==> src/rtl/dp_mem_responder.sv <==
// Datapath-side memory responder: arbitrates fetch/data requests onto
// one RAM port and serves repeated fetches from a one-entry buffer.
module dp_mem_responder #(
  parameter int RAM_TIMEOUT = 255,
  parameter bit IBUF_EN     = 1'b1
) (
  input  logic        CLK,
  input  logic        nRST,
  input  logic        halt,
  input  logic        imemREN,
  input  logic [31:0] imemaddr,
  output logic        ihit,
  output logic [31:0] imemload,
  input  logic        dmemREN,
  input  logic        dmemWEN,
  input  logic [31:0] dmemaddr,
  input  logic [31:0] dmemstore,
  output logic        dhit,
  output logic [31:0] dmemload,
  output logic        ramREN,
  output logic        ramWEN,
  output logic [31:0] ramaddr,
  output logic [31:0] ramstore,
  input  logic [31:0] ramload,
  input  logic [1:0]  ramstate,
  output logic        err
);

  typedef enum logic [1:0] {
    IDLE,
    IREQ,
    DREQ,
    ERR
  } state_t;

  typedef struct packed {
    logic        wr;
    logic [31:0] addr;
    logic [31:0] data;
  } dreq_t;

  localparam logic [1:0]  RS_ACCESS = 2'd2;
  localparam logic [1:0]  RS_ERROR  = 2'd3;
  localparam logic [31:0] TMO       = 32'(RAM_TIMEOUT);

  state_t      state, state_n;
  dreq_t       dreq_q;
  logic [31:0] iaddr_q;
  logic [31:0] tag_q;
  logic [31:0] bdata_q;
  logic        bvld_q;
  logic [31:0] tcnt_q;

  logic        bhit;
  logic        binval;
  logic        tmo;
  logic        iacc;
  logic        dacc;
  logic        ifill;

  // Buffer lookup; a store hitting the tag kills the entry this cycle.
  always_comb begin
    binval = 1'b0;
    bhit   = 1'b0;
    tmo    = 1'b0;
    binval = (state == IDLE) && dmemWEN &&
             bvld_q && (dmemaddr == tag_q);
    bhit   = IBUF_EN && bvld_q && imemREN &&
             !halt && (imemaddr == tag_q) &&
             (state != ERR) && !binval;
    tmo    = (TMO != 32'd0) &&
             (tcnt_q == TMO - 32'd1);
  end

  // Next-state logic and all datapath/RAM-side outputs.
  always_comb begin
    state_n  = state;
    ihit     = 1'b0;
    imemload = '0;
    dhit     = 1'b0;
    dmemload = '0;
    ramREN   = 1'b0;
    ramWEN   = 1'b0;
    ramaddr  = '0;
    ramstore = '0;
    err      = 1'b0;
    iacc     = 1'b0;
    dacc     = 1'b0;
    ifill    = 1'b0;
    unique case (state)
      IDLE: begin
        if (dmemREN || dmemWEN) begin
          dacc    = 1'b1;
          state_n = DREQ;
        end else if (imemREN && !halt && !bhit) begin
          iacc    = 1'b1;
          state_n = IREQ;
        end
      end
      IREQ: begin
        ramREN  = 1'b1;
        ramaddr = iaddr_q;
        unique case (1'b1)
          ramstate == RS_ACCESS: begin
            ihit     = 1'b1;
            imemload = ramload;
            ifill    = 1'b1;
            state_n  = IDLE;
          end
          ramstate == RS_ERROR: state_n = ERR;
          tmo:                  state_n = ERR;
          default:              state_n = IREQ;
        endcase
      end
      DREQ: begin
        ramREN   = !dreq_q.wr;
        ramWEN   = dreq_q.wr;
        ramaddr  = dreq_q.addr;
        ramstore = dreq_q.wr ? dreq_q.data : '0;
        unique case (1'b1)
          ramstate == RS_ACCESS: begin
            dhit     = 1'b1;
            dmemload = dreq_q.wr ? '0 : ramload;
            state_n  = IDLE;
          end
          ramstate == RS_ERROR: state_n = ERR;
          tmo:                  state_n = ERR;
          default:              state_n = DREQ;
        endcase
      end
      ERR: err = 1'b1;
      default: state_n = ERR;
    endcase
    if (bhit && !ihit) begin
      ihit     = 1'b1;
      imemload = bdata_q;
    end
  end

  // State, request latches, timeout counter and buffer entry.
  always_ff @(posedge CLK or negedge nRST) begin
    if (!nRST) begin
      state   <= IDLE;
      dreq_q  <= '0;
      iaddr_q <= '0;
      tag_q   <= '0;
      bdata_q <= '0;
      bvld_q  <= 1'b0;
      tcnt_q  <= '0;
    end else begin
      state <= state_n;
      if (iacc)
        iaddr_q <= imemaddr;
      if (dacc) begin
        dreq_q.wr   <= dmemWEN;
        dreq_q.addr <= dmemaddr;
        dreq_q.data <= dmemstore;
      end
      if (iacc || dacc)
        tcnt_q <= '0;
      else if (state == IREQ || state == DREQ)
        tcnt_q <= tcnt_q + 32'd1;
      if (ifill) begin
        tag_q   <= iaddr_q;
        bdata_q <= ramload;
        bvld_q  <= 1'b1;
      end else if (binval) begin
        bvld_q  <= 1'b0;
      end
    end
  end

endmodule

==> config.mk <==
export PLATFORM = ihp-sg13g2
export DESIGN_NAME = dp_mem_responder
export DESIGN_NICKNAME = d
export VERILOG_FILES = /design/src/rtl/dp_mem_responder.sv
export SDC_FILE = /design/constraint.sdc
export NUM_CORES = 1
export LEC_CHECK = 0
export BUFFER_PORTS_ARGS = -buffer_cell sg13g2_buf_2
export CAP_MARGIN = 20
export CORE_ASPECT_RATIO = 0.9
export CORE_MARGIN = 25
export CORE_UTILIZATION = 49
export DETAILED_ROUTE_END_ITERATION = 10
export PLACE_DENSITY_LB_ADDON = 0.25
export SYNTH_ARGS = -nofsm -noshare
export SYNTH_HDL_FRONTEND = slang
export SYNTH_SLANG_ARGS = --single-unit
==> constraint.sdc <==
create_clock -name CLK -period 1.5 [get_ports CLK]
set_clock_uncertainty 0.05 [all_clocks]
set_input_delay 0.15 -clock CLK [delete_from_list [all_inputs] [get_ports CLK]]
set_output_delay 0.15 -clock CLK [all_outputs]
set_load 0.01 [all_outputs]
# Yosys cells after proc, flatten, opt, wreduce, memory -nomap -nowiden
# Cells that the tools add are included.
# totals
register_bits	196
in_bits	136
out_inout_bits	133
word_cells	75
# classes
addsub	1
n_eq_ne	10
n_mux	30
reduce_logical	25
# ops
operator	count
32-bit 2-to-1 mux	10
32-bit == test	2
32-bit case mux with 2 select lines	1
32-bit by 1-bit adder with 32-bit output, second input constant	1
32-bit by 8-bit == test with 1-bit output, second input constant	1
1-bit 2-to-1 mux	13
1-bit logical AND	11
2-bit == test, second input constant	4
2-bit case mux with 2 select lines	2
2-bit case mux with 3 select lines	1
1-bit logical NOT	5
2-bit 2-to-1 mux	2
2-bit nonzero test	2
1-bit logical OR	3
3-bit by 1-bit inequality test with 1-bit output, second input constant	1
3-bit nonzero test	1
2-bit by 1-bit == test with 1-bit output, second input constant	1
2-bit logical NOT	1
2-bit inequality test, second input constant	1
1-bit case mux with 2 select lines	1
2-bit AND reduction	1
2-bit OR reduction	1

# Logic depth before layout (Yosys ltp)
# Gate-level depths: netlist of run 1.
# logic_depth
word_depth	13
ltp_mapped	11
ltp_nobuf	7

# Worst setup path before layout of run 1
# Ideal clock, no wire load.
# synth_path
kind	flip-flop to flip-flop
from	register state[1]
to	register tcnt_q[31]
setup_ns	0.120
arrival_time_ns	1.411
t_required_ns	1.330
path_slack_ns	-0.081
stages_incl_launch_ff	12
n_path_buf	4
period_less_slack_ns	1.581
path_cell_list	dfrbpq_1 > buf_16 > xor2_1 > and4_1 > buf_8 > and3_2 > buf_8 > and4_1 > buf_8 > nand4_1 > xor2_1 > nor2_2
# synth_between
elab_chain_cells	13
elab_cells_between_ends	20
cone_classes	eq/ne (3); mux (5); reduce/logical (12)
# synth_rtl
item	line_no	rtl
start, declared	46	state_t state, state_n;
start signal, assigned	151	state <= state_n;
2-bit logical NOT	66, 90	
1-bit logical AND (2 in a row)	66	binval = (state == IDLE) && dmemWEN &&
1-bit logical AND	67	bvld_q && (dmemaddr == tag_q);
1-bit logical NOT	70	(state != ERR) && !binval;
1-bit logical AND	70	
1-bit logical NOT	95	end else if (imemREN && !halt && !bhit) begin
1-bit logical AND	95	
1-bit 2-to-1 mux	95	
1-bit 2-to-1 mux	92	if (dmemREN || dmemWEN) begin
1-bit 2-to-1 mux	90	unique case (state)
1-bit logical OR	159	if (iacc || dacc)
32-bit 2-to-1 mux or 2-bit nonzero test (tied branches)	--	
end signal, assigned	162	tcnt_q <= tcnt_q + 32'd1;
end, declared	52	logic [31:0] tcnt_q;
# Parallel ways exist; a longest one is shown, timed or not.
# A chain may end at the register's enable or synchronous reset.

# Worst setup path in the final report of run 1
# layout_path
from	register tag_q[22]
to	output imemload[26]
# layout_between
elab_chain_cells	6
elab_cells_between_ends	9
cone_classes	eq/ne (2); mux (1); reduce/logical (6)
# layout_rtl
item	line_no	rtl
start, declared	49	logic [31:0] tag_q;
start signal, assigned	164	tag_q <= iaddr_q;
32-bit == test, on equally long branches	69, 67	
1-bit logical AND, on equally long branches	69, 67	
1-bit logical AND or 1-bit logical NOT (tied branches)	69, 70	
1-bit logical AND *	70	
1-bit logical AND *	134	if (bhit && !ihit) begin
32-bit 2-to-1 mux *	134	
end, declared	13	output logic [31:0] imemload,
# Mark *: on every way between the ends. The rest lies on a longest branch, timed or not.

==> load_flow_metrics.sql, run 1 <==
INSERT INTO impl_metrics (metric_group, metric, value, unit) VALUES
('outcome', 'status', 'complete, but fails checks', ''),
('outcome', 'failing_checks', 'max-fanout violations, negative setup slack', ''),
('synth', 'synthesis.yosys.warnings', '1', ''),
('placed_design', 'place_area', '20800', 'sq um'),
('cells_and_area', 'diodes', '0', ''),
('clock_network', 'cts.path.max_buffers', '3', ''),
('critical_path', 'worst_ep_arrival_time', '1.86', 'ns'),
('power_and_ir_drop', 'power_density', '619', 'nW/um^2'),
('placed_design', 'rd_place_congestion', '0.607', ''),
('cells_and_area', 'most-common-layout-cells', '284 x sg13g2_buf_2, 190 x sg13g2_dfrbpq_1, 160 x sg13g2_mux2_1', ''),
('global_routing', 'grt_max_degree', '17', ''),
('synth', 'yosys.cell_types.count', '30', ''),
('sta', 'max_fanout_violation_count', '1', ''),
('floorplan', 'boundaryPins', '269', ''),
('synth', 'synth.mux.area_fraction', '16.8', '%'),
('clock_network', 'cts.sink_count', '196', ''),
('synth', 'syn_avg_cell_area', '21.3', 'sq um'),
('global_routing', 'track_usage', '10.6', '%'),
('critical_path', 'cp-startpoint', 'tag_q[22]$_DFFE_PN0P_', ''),
('synth', 'number_of_nets_in_the_synthesized_netlist', '944', ''),
('drt', 'mean_routed_wirelength_per_cell', '33.5', 'um'),
('drt', 'first_iter_violations', '403', ''),
('floorplan', 'floorplan.initialDensity', '50.4', '%'),
('cells_and_area', 'final_area', '25700', 'sq um'),
('clock_network', 'cts_h_tree_lvls', '5', ''),
('global_routing', 'first_pass_grt_wire_length', '67400', 'um'),
('drt', 'detail_route.first_pass.iterations', '4', ''),
('sta', 'final.setup.worst_slack', '-0.563', 'ns'),
('sta', 'report.final.setup_viol', '194', ''),
('run', 'drv.max_cap_violation_count', '0', ''),
('sta', 'maxSlewViolCount', '0', ''),
('floorplan', 'dieArea', '56500', 'sq um'),
('clock_network', 'cts-buffers-inserted', '49', ''),
('cells_and_area', 'layout_commonest_cell', 'sg13g2_buf_2', ''),
('global_routing', 'antenna_found_initial', '0', ''),
('sta', 'whs', '0.0227', 'ns'),
('synth', 'synth_seq_area_share', '55.7', '%'),
('synth', 'synth_xor_xnor_area_share', '8.08', '%'),
('floorplan', 'die_y', '228', 'um'),
('drt', 'avgViaCountPerCell', '5.85', ''),
('synth', 'combinational_family_with_the_most_area_after_synthesis', 'multiplexers', ''),
('synth', 'yosys_most_used_dff', 'sg13g2_dfrbpq_1', ''),
('placed_design', 'port_buffers', '268', ''),
('sta', 'unrepaired_setup_endpoints_after_global_routing', 'true', ''),
('clock_network', 'cts-root-buf', 'sg13g2_buf_8', ''),
('worst_hold_path', 'holdCritPathClass', 'primary input to register', ''),
('critical_path', 'timing.reg2reg.setup_slack', '-0.19', 'ns'),
('cells_and_area', 'area.growth.synth_to_final', '48.9', '%'),
('floorplan', 'number_of_placement_rows', '46', ''),
('sta', 'relSlewSlack', '89.3', '%'),
('critical_path', 'worst-endpoint-required', '1.30', 'ns'),
('placed_design', 'dp_hpwl', '33400', 'um'),
('cells_and_area', 'nets', '1557', ''),
('critical_path', 'endpoint', 'imemload[26]', ''),
('synth', 'synth_compound_area_share', '2.49', '%'),
('drt', 'remaining_drc_errors', '0', ''),
('cells_and_area', 'final_layout_size_suffix_gt1_share', '30.1', '%'),
('power_and_ir_drop', 'peak_supply_drop', '21600', 'uV'),
('synth', 'synth_area', '17200', 'sq um'),
('global_routing', 'global_route.overflow_total', '0', ''),
('synth', 'synth_simple_gate_area_share', '12.3', '%'),
('global_routing', 'number_of_global_route_vias_before_repair', '8757', ''),
('power_and_ir_drop', 'power.static_leakage', '820', 'nW'),
('floorplan', 'area_inside_the_core_boundary', '34200', 'sq um'),
('critical_path', 'path_max_fanout', '8', ''),
('sta', 'hold_viol_final', '0', ''),
('critical_path', 'timing_worst_setup_path_type', 'register to output pin', ''),
('sta', 'worst_slew_pin_tran', '0.269', 'ns'),
('sta', 'period_share', '138', '%'),
('floorplan', 'taps', '0', ''),
('drt', 'route.vias.total', '8329', '');
## worst max-delay path: stages, from the launching register on
cell             delay (ns)
sg13g2_dfrbpq_1        0.19
sg13g2_buf_1           0.12
sg13g2_xor2_1          0.14
sg13g2_nor4_2          0.18
sg13g2_nand3_1         0.14
sg13g2_nor4_2          0.19
sg13g2_or2_1           0.13
sg13g2_buf_8           0.11
sg13g2_buf_8           0.09
sg13g2_and2_1          0.10
sg13g2_buf_2           0.10
## power breakdown
part / switching (mW) / internal, mW
Sequential: 0.523 / 8.96
Combinational: 0.596 / 1.03
Clock: 1.60 / 3.17
Total: 2.72 / 13.2
## cells in the mapped netlist, drive strengths merged (2+ instances only)
master,instances,area (sq um)
and2,103,934
nand2,12,87.1
nand2b,7,63.5
inv,37,201
and3,8,102
dfrbpq,196,9600
and4,6,87.1
a22oi,34,369
nor3,5,52.6
o21ai,3,27.2
nand3,11,99.8
nor4,21,240
nor2b,3,27.2
xnor2,16,232
nand4,10,109
a21oi,2,18.1
buf,53,593
nor2,37,279
or2,2,18.1
mux2,160,2900
xor2,80,1160
## area by class of cell
type	count	area, sq um
Clock buffer	49	1500
Clock inverter	4	21.8
Fill cell	1279	8550
Inverter	37	201
Multi-Input combinational cell	522	6940
Sequential cell	196	9610
Timing Repair Buffer	615	7380
## kinds of logic (layout without fill, tap and decap cells)
group           after synthesis  count (layout)
xor+xnor                     96              96
simple gates                226             226
buf+inv                      90             705
compound gates               40              40
flops                       196             196
mux                         160             160
## through the flow
stage / setup WS [ns] / utilization (%) / setup TNS, ns / instances
4_1_cts: -0.530 / 73.3 / -28.06 / 1410
6_report: -0.563 / 75.0 / -37.44 / 1423
3_5_place_dp: -0.249 / 60.8 / -19.96 / 1215
5_1_grt: -0.705 / 75.0 / -60.67 / 1423
2_1_floorplan: 0.000218 / - / 0 / 808
3_3_place_gp: -0.222 / 60.8 / -17.30 / 1215
## flip-flops by register name (all words and copies together), names as in the netlist
name / cells
bvld_q: 1
iaddr_q: 32
dreq_q: 65
state: 2
tag_q: 32
tcnt_q: 32
bdata_q: 32
## worst min path at each step
| stage | from | to | slack, ns | cells past startpoint |
|---|---|---|---|---|
| 6_report | dmemaddr[25] | dreq_q[57]$_DFFE_PN0P_ | 0.02 | 3 |
| 5_1_grt | dmemaddr[25] | dreq_q[57]$_DFFE_PN0P_ | 0.004 | 3 |
| 2_1_floorplan | ramstate[1] | state[0]$_DFFE_PN0P_ | 0.18 | 1 |
| 3_3_place_gp | dreq_q[12]$_DFFE_PN0P_ | dreq_q[12]$_DFFE_PN0P_ | 0.26 | 1 |
| 4_1_cts | dmemaddr[25] | dreq_q[57]$_DFFE_PN0P_ | 0.0003 | 3 |
| 3_5_place_dp | dreq_q[27]$_DFFE_PN0P_ | dreq_q[27]$_DFFE_PN0P_ | 0.26 | 1 |
## routing by layer
layer / up-vias / global-route usage (%) / routed length [um]
Metal4: 0 / 0.116 / 1230
Metal2: 3988 / 26.8 / 25900
Metal3: 208 / 16.6 / 20500
Metal1: 4133 / - / -
Metal5: - / 0 / 0
## timing repair
action,4_1_cts,5_1_grt
hold endpoints to repair,130,0
setup buffers,13,15
pin swaps,17,61
hold buffers,130,0
endpoints found under the setup margin,195,195
resized for setup,63,51
No activity file was read; power rests on OpenSTA's default activity.
==> run 2, diff against run 1 <==
- ABC_AREA: unset -> 0
- PLACE_DENSITY: unset -> 0.86
- PLACE_DENSITY_LB_ADDON: 0.25 -> unset
==> load_flow_metrics.sql, run 2 (same netlist as run 1, synthesis figures left out) <==
INSERT INTO impl_metrics (metric_group, metric, value, unit) VALUES
('floorplan', 'dieArea', '56500', 'sq um'),
('drt', 'detail_route.first_pass.iterations', '5', ''),
('cells_and_area', 'area.growth.synth_to_final', '50.7', '%'),
('sta', 'finalWorstPathRequiredPeriod', '2.14', 'ns'),
('power_and_ir_drop', 'power.static_leakage', '828', 'nW'),
('cells_and_area', 'multi_input_combinational_cell_area', '7110', 'sq um'),
('clock_network', 'cts.sink_count', '196', ''),
('clock_network', 'cts.path.max_buffers', '3', ''),
('floorplan', 'floorplan.initialDensity', '50.4', '%'),
('cells_and_area', 'diodes', '0', ''),
('placed_design', 'dp_hpwl', '34400', 'um'),
('placed_design', 'place_area', '20700', 'sq um'),
('drt', 'routed-wl-metal4', '3840', 'um'),
('cells_and_area', 'largest-register', 'dreq_q', ''),
('floorplan', 'boundaryPins', '269', ''),
('worst_hold_path', 'holdCritPathClass', 'primary input to register', ''),
('sta', 'period_share', '143', '%'),
('placed_design', 'place_ws', '-0.328', 'ns'),
('clock_network', 'cts-buffers-inserted', '49', ''),
('global_routing', 'track_usage', '11.7', '%'),
('drt', 'remaining_drc_errors', '0', ''),
('clock_network', 'cts_tree', 'done', ''),
('cells_and_area', 'layout_commonest_cell', 'sg13g2_buf_2', ''),
('clock_network', 'worstSkewPairLatency', '0.38', 'ns'),
('sta', 'maxSlewViolCount', '0', ''),
('placed_design', 'port_buffers', '268', ''),
('floorplan', 'taps', '0', ''),
('floorplan', 'number_of_placement_rows', '46', ''),
('cells_and_area', 'fillCellCount', '1155', ''),
('cells_and_area', 'final_area', '26000', 'sq um'),
('sta', 'unrepaired_setup_endpoints_after_global_routing', 'true', ''),
('critical_path', 'worst-endpoint-required', '1.30', 'ns'),
('critical_path', 'path_max_fanout', '7', ''),
('global_routing', 'global_route.overflow_total', '0', ''),
('drt', 'avgViaCountPerCell', '6.47', ''),
('sta', 'hold_viol_final', '0', ''),
('global_routing', 'groute.layer.metal3.usage', '17.7', '%'),
('sta', 'max_fanout_violation_count', '1', ''),
('drt', 'drt.antenna.violating_nets', '0', ''),
('run', 'drv.max_cap_violation_count', '0', ''),
('cells_and_area', 'largest_reg_flops', '65', ''),
('outcome', 'failing_checks', 'max-fanout violations, negative setup slack', ''),
('clock_network', 'clkSlewWorstSetupHoldPaths', '0.03', 'ns'),
('drt', 'metal3WireLength', '23000', 'um'),
('critical_path', 'timing.critical_path.to_type', 'output pin', ''),
('cells_and_area', 'ff_latch_area', '9620', 'sq um'),
('critical_path', 'timing_worst_setup_path_type', 'register to output pin', ''),
('floorplan', 'die_y', '228', 'um'),
('clock_network', 'cts_h_tree_lvls', '5', ''),
('drt', 'mean_routed_wirelength_per_cell', '39.2', 'um'),
('clock_network', 'cts-root-buf', 'sg13g2_buf_8', ''),
('global_routing', 'grt_util_metal2', '29.9', '%'),
('floorplan', 'area_inside_the_core_boundary', '34200', 'sq um'),
('floorplan', 'chipWidth', '248', 'um'),
('sta', 'relSlewSlack', '89.3', '%'),
('cells_and_area', 'final_layout_size_suffix_gt1_share', '33.9', '%'),
('cells_and_area', 'most-common-layout-cells', '289 x sg13g2_buf_2, 186 x sg13g2_dfrbpq_1, 160 x sg13g2_mux2_1', ''),
('outcome', 'status', 'complete, but fails checks', ''),
('cells_and_area', 'nets', '1552', ''),
('drt', 'route.vias.total', '9182', ''),
('sta', 'report.final.setup_viol', '169', ''),
('critical_path', 'worst_ep_arrival_time', '1.94', 'ns'),
('sta', 'worst_slew_pin_tran', '0.268', 'ns'),
('global_routing', 'use_metal4', '0.703', '%'),
('drt', 'metal2Wirelength', '28700', 'um'),
('global_routing', 'grt_max_degree', '17', ''),
('drt', 'first_iter_violations', '636', ''),
('global_routing', 'first_pass_grt_wire_length', '74300', 'um'),
('power_and_ir_drop', 'power_density', '625', 'nW/um^2'),
('global_routing', 'antenna_found_initial', '0', ''),
('sta', 'setup_total_negative_slack', '-45.91', 'ns'),
('sta', 'final.setup.worst_slack', '-0.642', 'ns'),
('drt', 'drt_wl_total', '55600', 'um'),
('placed_design', 'rd_place_congestion', '0.623', ''),
('global_routing', 'grt.busiest_layer', 'Metal2', ''),
('global_routing', 'number_of_global_route_vias_before_repair', '9078', ''),
('critical_path', 'timing.critical_path.from_type', 'register', ''),
('sta', 'max_freq', '467', 'MHz'),
('power_and_ir_drop', 'peak_supply_drop', '9580', 'uV');
[run 2: cell types whose count changed in the layout (fill, tap and decap cells not counted), sizes merged]
cell / before / now
dlygate4sd3: 130 / 126
[run 2: per-layer routing]
| layer | vias to the layer above | part of all wire, % |
|---|---|---|
| Metal5 | - | 0.038 |
| Metal4 | 6 | 6.9 |
| Metal3 | 483 | 41 |
| Metal2 | 4559 | 52 |
| Metal1 | 4134 | - |
[run 2: cell type report]
type	instances	area share, %
Timing Repair Buffer	610	28.9
Sequential cell	196	37.0
Clock inverter	4	0.0838
Inverter	37	0.789
Clock buffer	50	5.82
Multi-Input combinational cell	522	27.4
[run 2: timing repair]
action	4_1_cts	5_1_grt
hold buffers	124	2
setup buffers	13	14
hold endpoints to repair	124	2
setup endpoints to repair	192	235
resized for setup	70	129
pin swaps	23	84
[run 2: worst max-delay path: stages (launching register included)]
cell             delay (ns)
sg13g2_dfrbpq_2        0.19
sg13g2_buf_1           0.08
sg13g2_xor2_1          0.17
sg13g2_nor4_2          0.13
sg13g2_nand4_1         0.23
sg13g2_nor4_2          0.23
sg13g2_or2_1           0.14
sg13g2_buf_8           0.11
sg13g2_buf_8           0.09
sg13g2_and2_1          0.10
sg13g2_buf_2           0.10
[run 2: stage by stage]
| step | utilization, % | instances | power (mW) | hold slack (ns) |
|---|---|---|---|---|
| after floorplan | - | 808 | 10.2 | 0.179 |
| after global placement | 60.5 | 1218 | 10.8 | 0.254 |
| after detailed placement | 60.5 | 1218 | 10.9 | 0.260 |
| after CTS | 72.6 | 1408 | 15.9 | 0.000747 |
| after global routing | 75.9 | 1419 | 16.7 | 0.00517 |
| final | 75.9 | 1419 | 16.2 | 0.0308 |
[run 2: final timing paths]
path                                           end  cells after the start                    from  slack, ns
setup / recovery                      imemload[16]                     10   tag_q[19]$_DFFE_PN0P_      -0.64
hold / removal             iaddr_q[13]$_DFFE_PN0P_                      3            imemaddr[13]       0.03
setup reg to reg            tcnt_q[22]$_DFFE_PN0P_                     13   tag_q[15]$_DFFE_PN0P_      -0.41
hold reg to reg             dreq_q[14]$_DFFE_PN0P_                      1  dreq_q[14]$_DFFE_PN0P_       0.27
max in group asynchronous   tcnt_q[28]$_DFFE_PN0P_                      5                    nRST       0.48
min in group asynchronous   dreq_q[61]$_DFFE_PN0P_                      2                    nRST       0.35
[run 2: power breakdown]
| part | internal [mW] | switching [mW] |
|---|---|---|
| Combinational | 1.09 | 0.718 |
| Clock | 3.18 | 1.69 |
| Sequential | 8.96 | 0.601 |
==> run 3, diff against run 2 <==
--- a/constraint.sdc
+++ b/constraint.sdc
@@ -4,2 +4,2 @@
 set_output_delay 0.15 -clock CLK [all_outputs]
-set_load 0.01 [all_outputs]
+set_load 0.005 [all_outputs]
==> load_flow_metrics.sql, run 3 (same netlist as run 1, synthesis figures left out) <==
INSERT INTO impl_metrics (metric_group, metric, value, unit) VALUES
('cells_and_area', 'multi_input_combinational_cell_area', '6980', 'sq um'),
('clock_network', 'worstSkewPairLatency', '0.38', 'ns'),
('cells_and_area', 'nets', '1573', ''),
('drt', 'metal3WireLength', '22500', 'um'),
('clock_network', 'cts_h_tree_lvls', '5', ''),
('clock_network', 'cts-buffers-inserted', '49', ''),
('cells_and_area', 'layout_commonest_cell', 'sg13g2_buf_2', ''),
('floorplan', 'number_of_placement_rows', '46', ''),
('floorplan', 'die_y', '228', 'um'),
('sta', 'worst_slew_pin_tran', '0.292', 'ns'),
('critical_path', 'critical_path.slowest_cell', 'sg13g2_nand4_1', ''),
('clock_network', 'cts.sink_count', '196', ''),
('drt', 'mean_routed_wirelength_per_cell', '38.0', 'um'),
('clock_network', 'cts.path.max_buffers', '3', ''),
('sta', 'final.setup.worst_slack', '-0.630', 'ns'),
('critical_path', 'timing.critical_path.to_type', 'output pin', ''),
('sta', 'relSlewSlack', '88.4', '%'),
('cells_and_area', 'largest-register', 'dreq_q', ''),
('critical_path', 'timing.critical_path.from_type', 'register', ''),
('drt', 'routed-wl-metal4', '3050', 'um'),
('global_routing', 'grt_max_degree', '17', ''),
('cells_and_area', 'ff_latch_area', '9620', 'sq um'),
('cells_and_area', 'largest_reg_flops', '65', ''),
('cells_and_area', 'diodes', '0', ''),
('sta', 'maxSlewViolCount', '0', ''),
('drt', 'first_iter_violations', '750', ''),
('sta', 'report.final.setup_viol', '195', ''),
('critical_path', 'ff2ff_path_depth', '11', ''),
('cells_and_area', 'layout.core_utilization', '75.7', '%'),
('cells_and_area', 'final_layout_size_suffix_gt1_share', '30.6', '%'),
('critical_path', 'worst_ep_arrival_time', '1.93', 'ns'),
('drt', 'drt_wl_total', '54800', 'um'),
('placed_design', 'dp.cells', '1231', ''),
('floorplan', 'chipWidth', '248', 'um'),
('clock_network', 'cts_tree', 'done', ''),
('cells_and_area', 'final-instance-count-excl-fill', '1440', ''),
('cells_and_area', 'most-common-layout-cells', '288 x sg13g2_buf_2, 186 x sg13g2_dfrbpq_1, 160 x sg13g2_mux2_1', ''),
('drt', 'route.vias.total', '9148', ''),
('worst_hold_path', 'holdCritPathClass', 'primary input to register', ''),
('global_routing', 'first_pass_grt_wire_length', '74400', 'um'),
('placed_design', 'rd_place_congestion', '0.619', ''),
('cells_and_area', 'area.growth.synth_to_final', '50.3', '%'),
('outcome', 'status', 'complete, but fails checks', ''),
('floorplan', 'boundaryPins', '269', ''),
('floorplan', 'floorplan.initialDensity', '50.4', '%'),
('critical_path', 'path_max_fanout', '7', ''),
('placed_design', 'dp_hpwl', '34800', 'um'),
('clock_network', 'clkSlewWorstSetupHoldPaths', '0.03', 'ns'),
('sta', 'hold_viol_final', '0', ''),
('critical_path', 'crit_path_max_incr_delay', '0.26', 'ns'),
('global_routing', 'global_route.overflow_total', '0', ''),
('sta', 'finalWorstPathRequiredPeriod', '2.13', 'ns'),
('global_routing', 'track_usage', '11.9', '%'),
('worst_hold_path', 'worstHoldPathCells', '3', ''),
('power_and_ir_drop', 'fin_total_pwr', '16.2', 'mW'),
('global_routing', 'antenna_found_initial', '0', ''),
('sta', 'max_freq', '470', 'MHz'),
('floorplan', 'area_inside_the_core_boundary', '34200', 'sq um'),
('drt', 'remaining_drc_errors', '0', ''),
('power_and_ir_drop', 'peak_supply_drop', '14300', 'uV'),
('run', 'drv.max_cap_violation_count', '0', ''),
('drt', 'metal2Wirelength', '29200', 'um'),
('critical_path', 'timing_worst_setup_path_type', 'register to output pin', ''),
('global_routing', 'number_of_global_route_vias_before_repair', '8998', ''),
('placed_design', 'place_ws', '-0.367', 'ns'),
('sta', 'period_share', '142', '%'),
('sta', 'max_fanout_violation_count', '1', ''),
('critical_path', 'worst-endpoint-required', '1.30', 'ns'),
('cells_and_area', 'fillCellCount', '1184', ''),
('outcome', 'failing_checks', 'max-fanout violations, negative setup slack', ''),
('drt', 'detail_route.first_pass.iterations', '4', ''),
('drt', 'drt.antenna.violating_nets', '0', ''),
('floorplan', 'taps', '0', ''),
('critical_path', 'worstPathCellList', 'xor2_1 > nor4_2 > nand4_1 > nor4_2 > or2_1 > buf_8 > buf_2 > and2_1 > buf_2', ''),
('power_and_ir_drop', 'power.static_leakage', '823', 'nW'),
('power_and_ir_drop', 'power_density', '623', 'nW/um^2'),
('drt', 'avgViaCountPerCell', '6.35', ''),
('sta', 'unrepaired_setup_endpoints_after_global_routing', 'true', ''),
('floorplan', 'dieArea', '56500', 'sq um'),
('placed_design', 'port_buffers', '268', ''),
('clock_network', 'cts-root-buf', 'sg13g2_buf_8', '');
run 3: worst paths after layout:
check                                          end              startpoint  slack, ns
setup / recovery                      imemload[17]   tag_q[24]$_DFFE_PN0P_      -0.63
max in group asynchronous  bdata_q[31]$_DFFE_PN0P_                    nRST       0.81
min in group asynchronous   dreq_q[39]$_DFFE_PN0P_                    nRST       0.05
setup reg to reg            iaddr_q[6]$_DFFE_PN0P_    tag_q[7]$_DFFE_PN0P_      -0.31
hold / removal             iaddr_q[11]$_DFFE_PN0P_            imemaddr[11]       0.02
hold reg to reg             dreq_q[52]$_DFFE_PN0P_  dreq_q[52]$_DFFE_PN0P_       0.27
run 3: layout make-up:
cell class	instances	area share, %
flip-flops and latches	196	37.1
inverters	37	0.784
clock buffers	50	5.83
repair buffers	631	29.2
multi-input cells	522	27.0
clock inverters	4	0.0840
run 3: timing repair:
action	4_1_cts	5_1_grt
endpoints found under the setup margin	195	222
pin swaps	25	70
hold endpoints to repair	128	2
gates resized for setup	82	60
setup buffers	16	13
hold buffers	129	2
run 3: where the power goes:
group          switching, mW  internal [mW]  total [mW]
combinational          0.694           1.04        1.73
sequential             0.596           8.96        9.56
clock                   1.68           3.18        4.86
run 3: worst max-delay path: cells and delay by family, from the launching register on:
family	cells	cell delay, ns
XOR/XNOR	1	0.11
buffers and inverters	3	0.31
flip-flops	1	0.19
AND/OR/NAND/NOR	5	0.95
run 3: routing by layer:
layer	track usage [%]	part of all wire [%]
Metal5	0	0.051
Metal4	0.603	5.6
Metal3	17.3	41
Metal2	31.2	53
run 3: through the flow:
stage | cell area (sq um) | setup TNS [ns] | hold slack (ns)
floorplan | 17200 | 0 | 0.179
global placement | 20900 | -19.07 | 0.254
detailed placement | 20900 | -24.88 | 0.259
CTS | 25200 | -28.63 | 0.00156
global route | 25900 | -59.02 | 0.0177
finish | 25900 | -43.87 | 0.0213
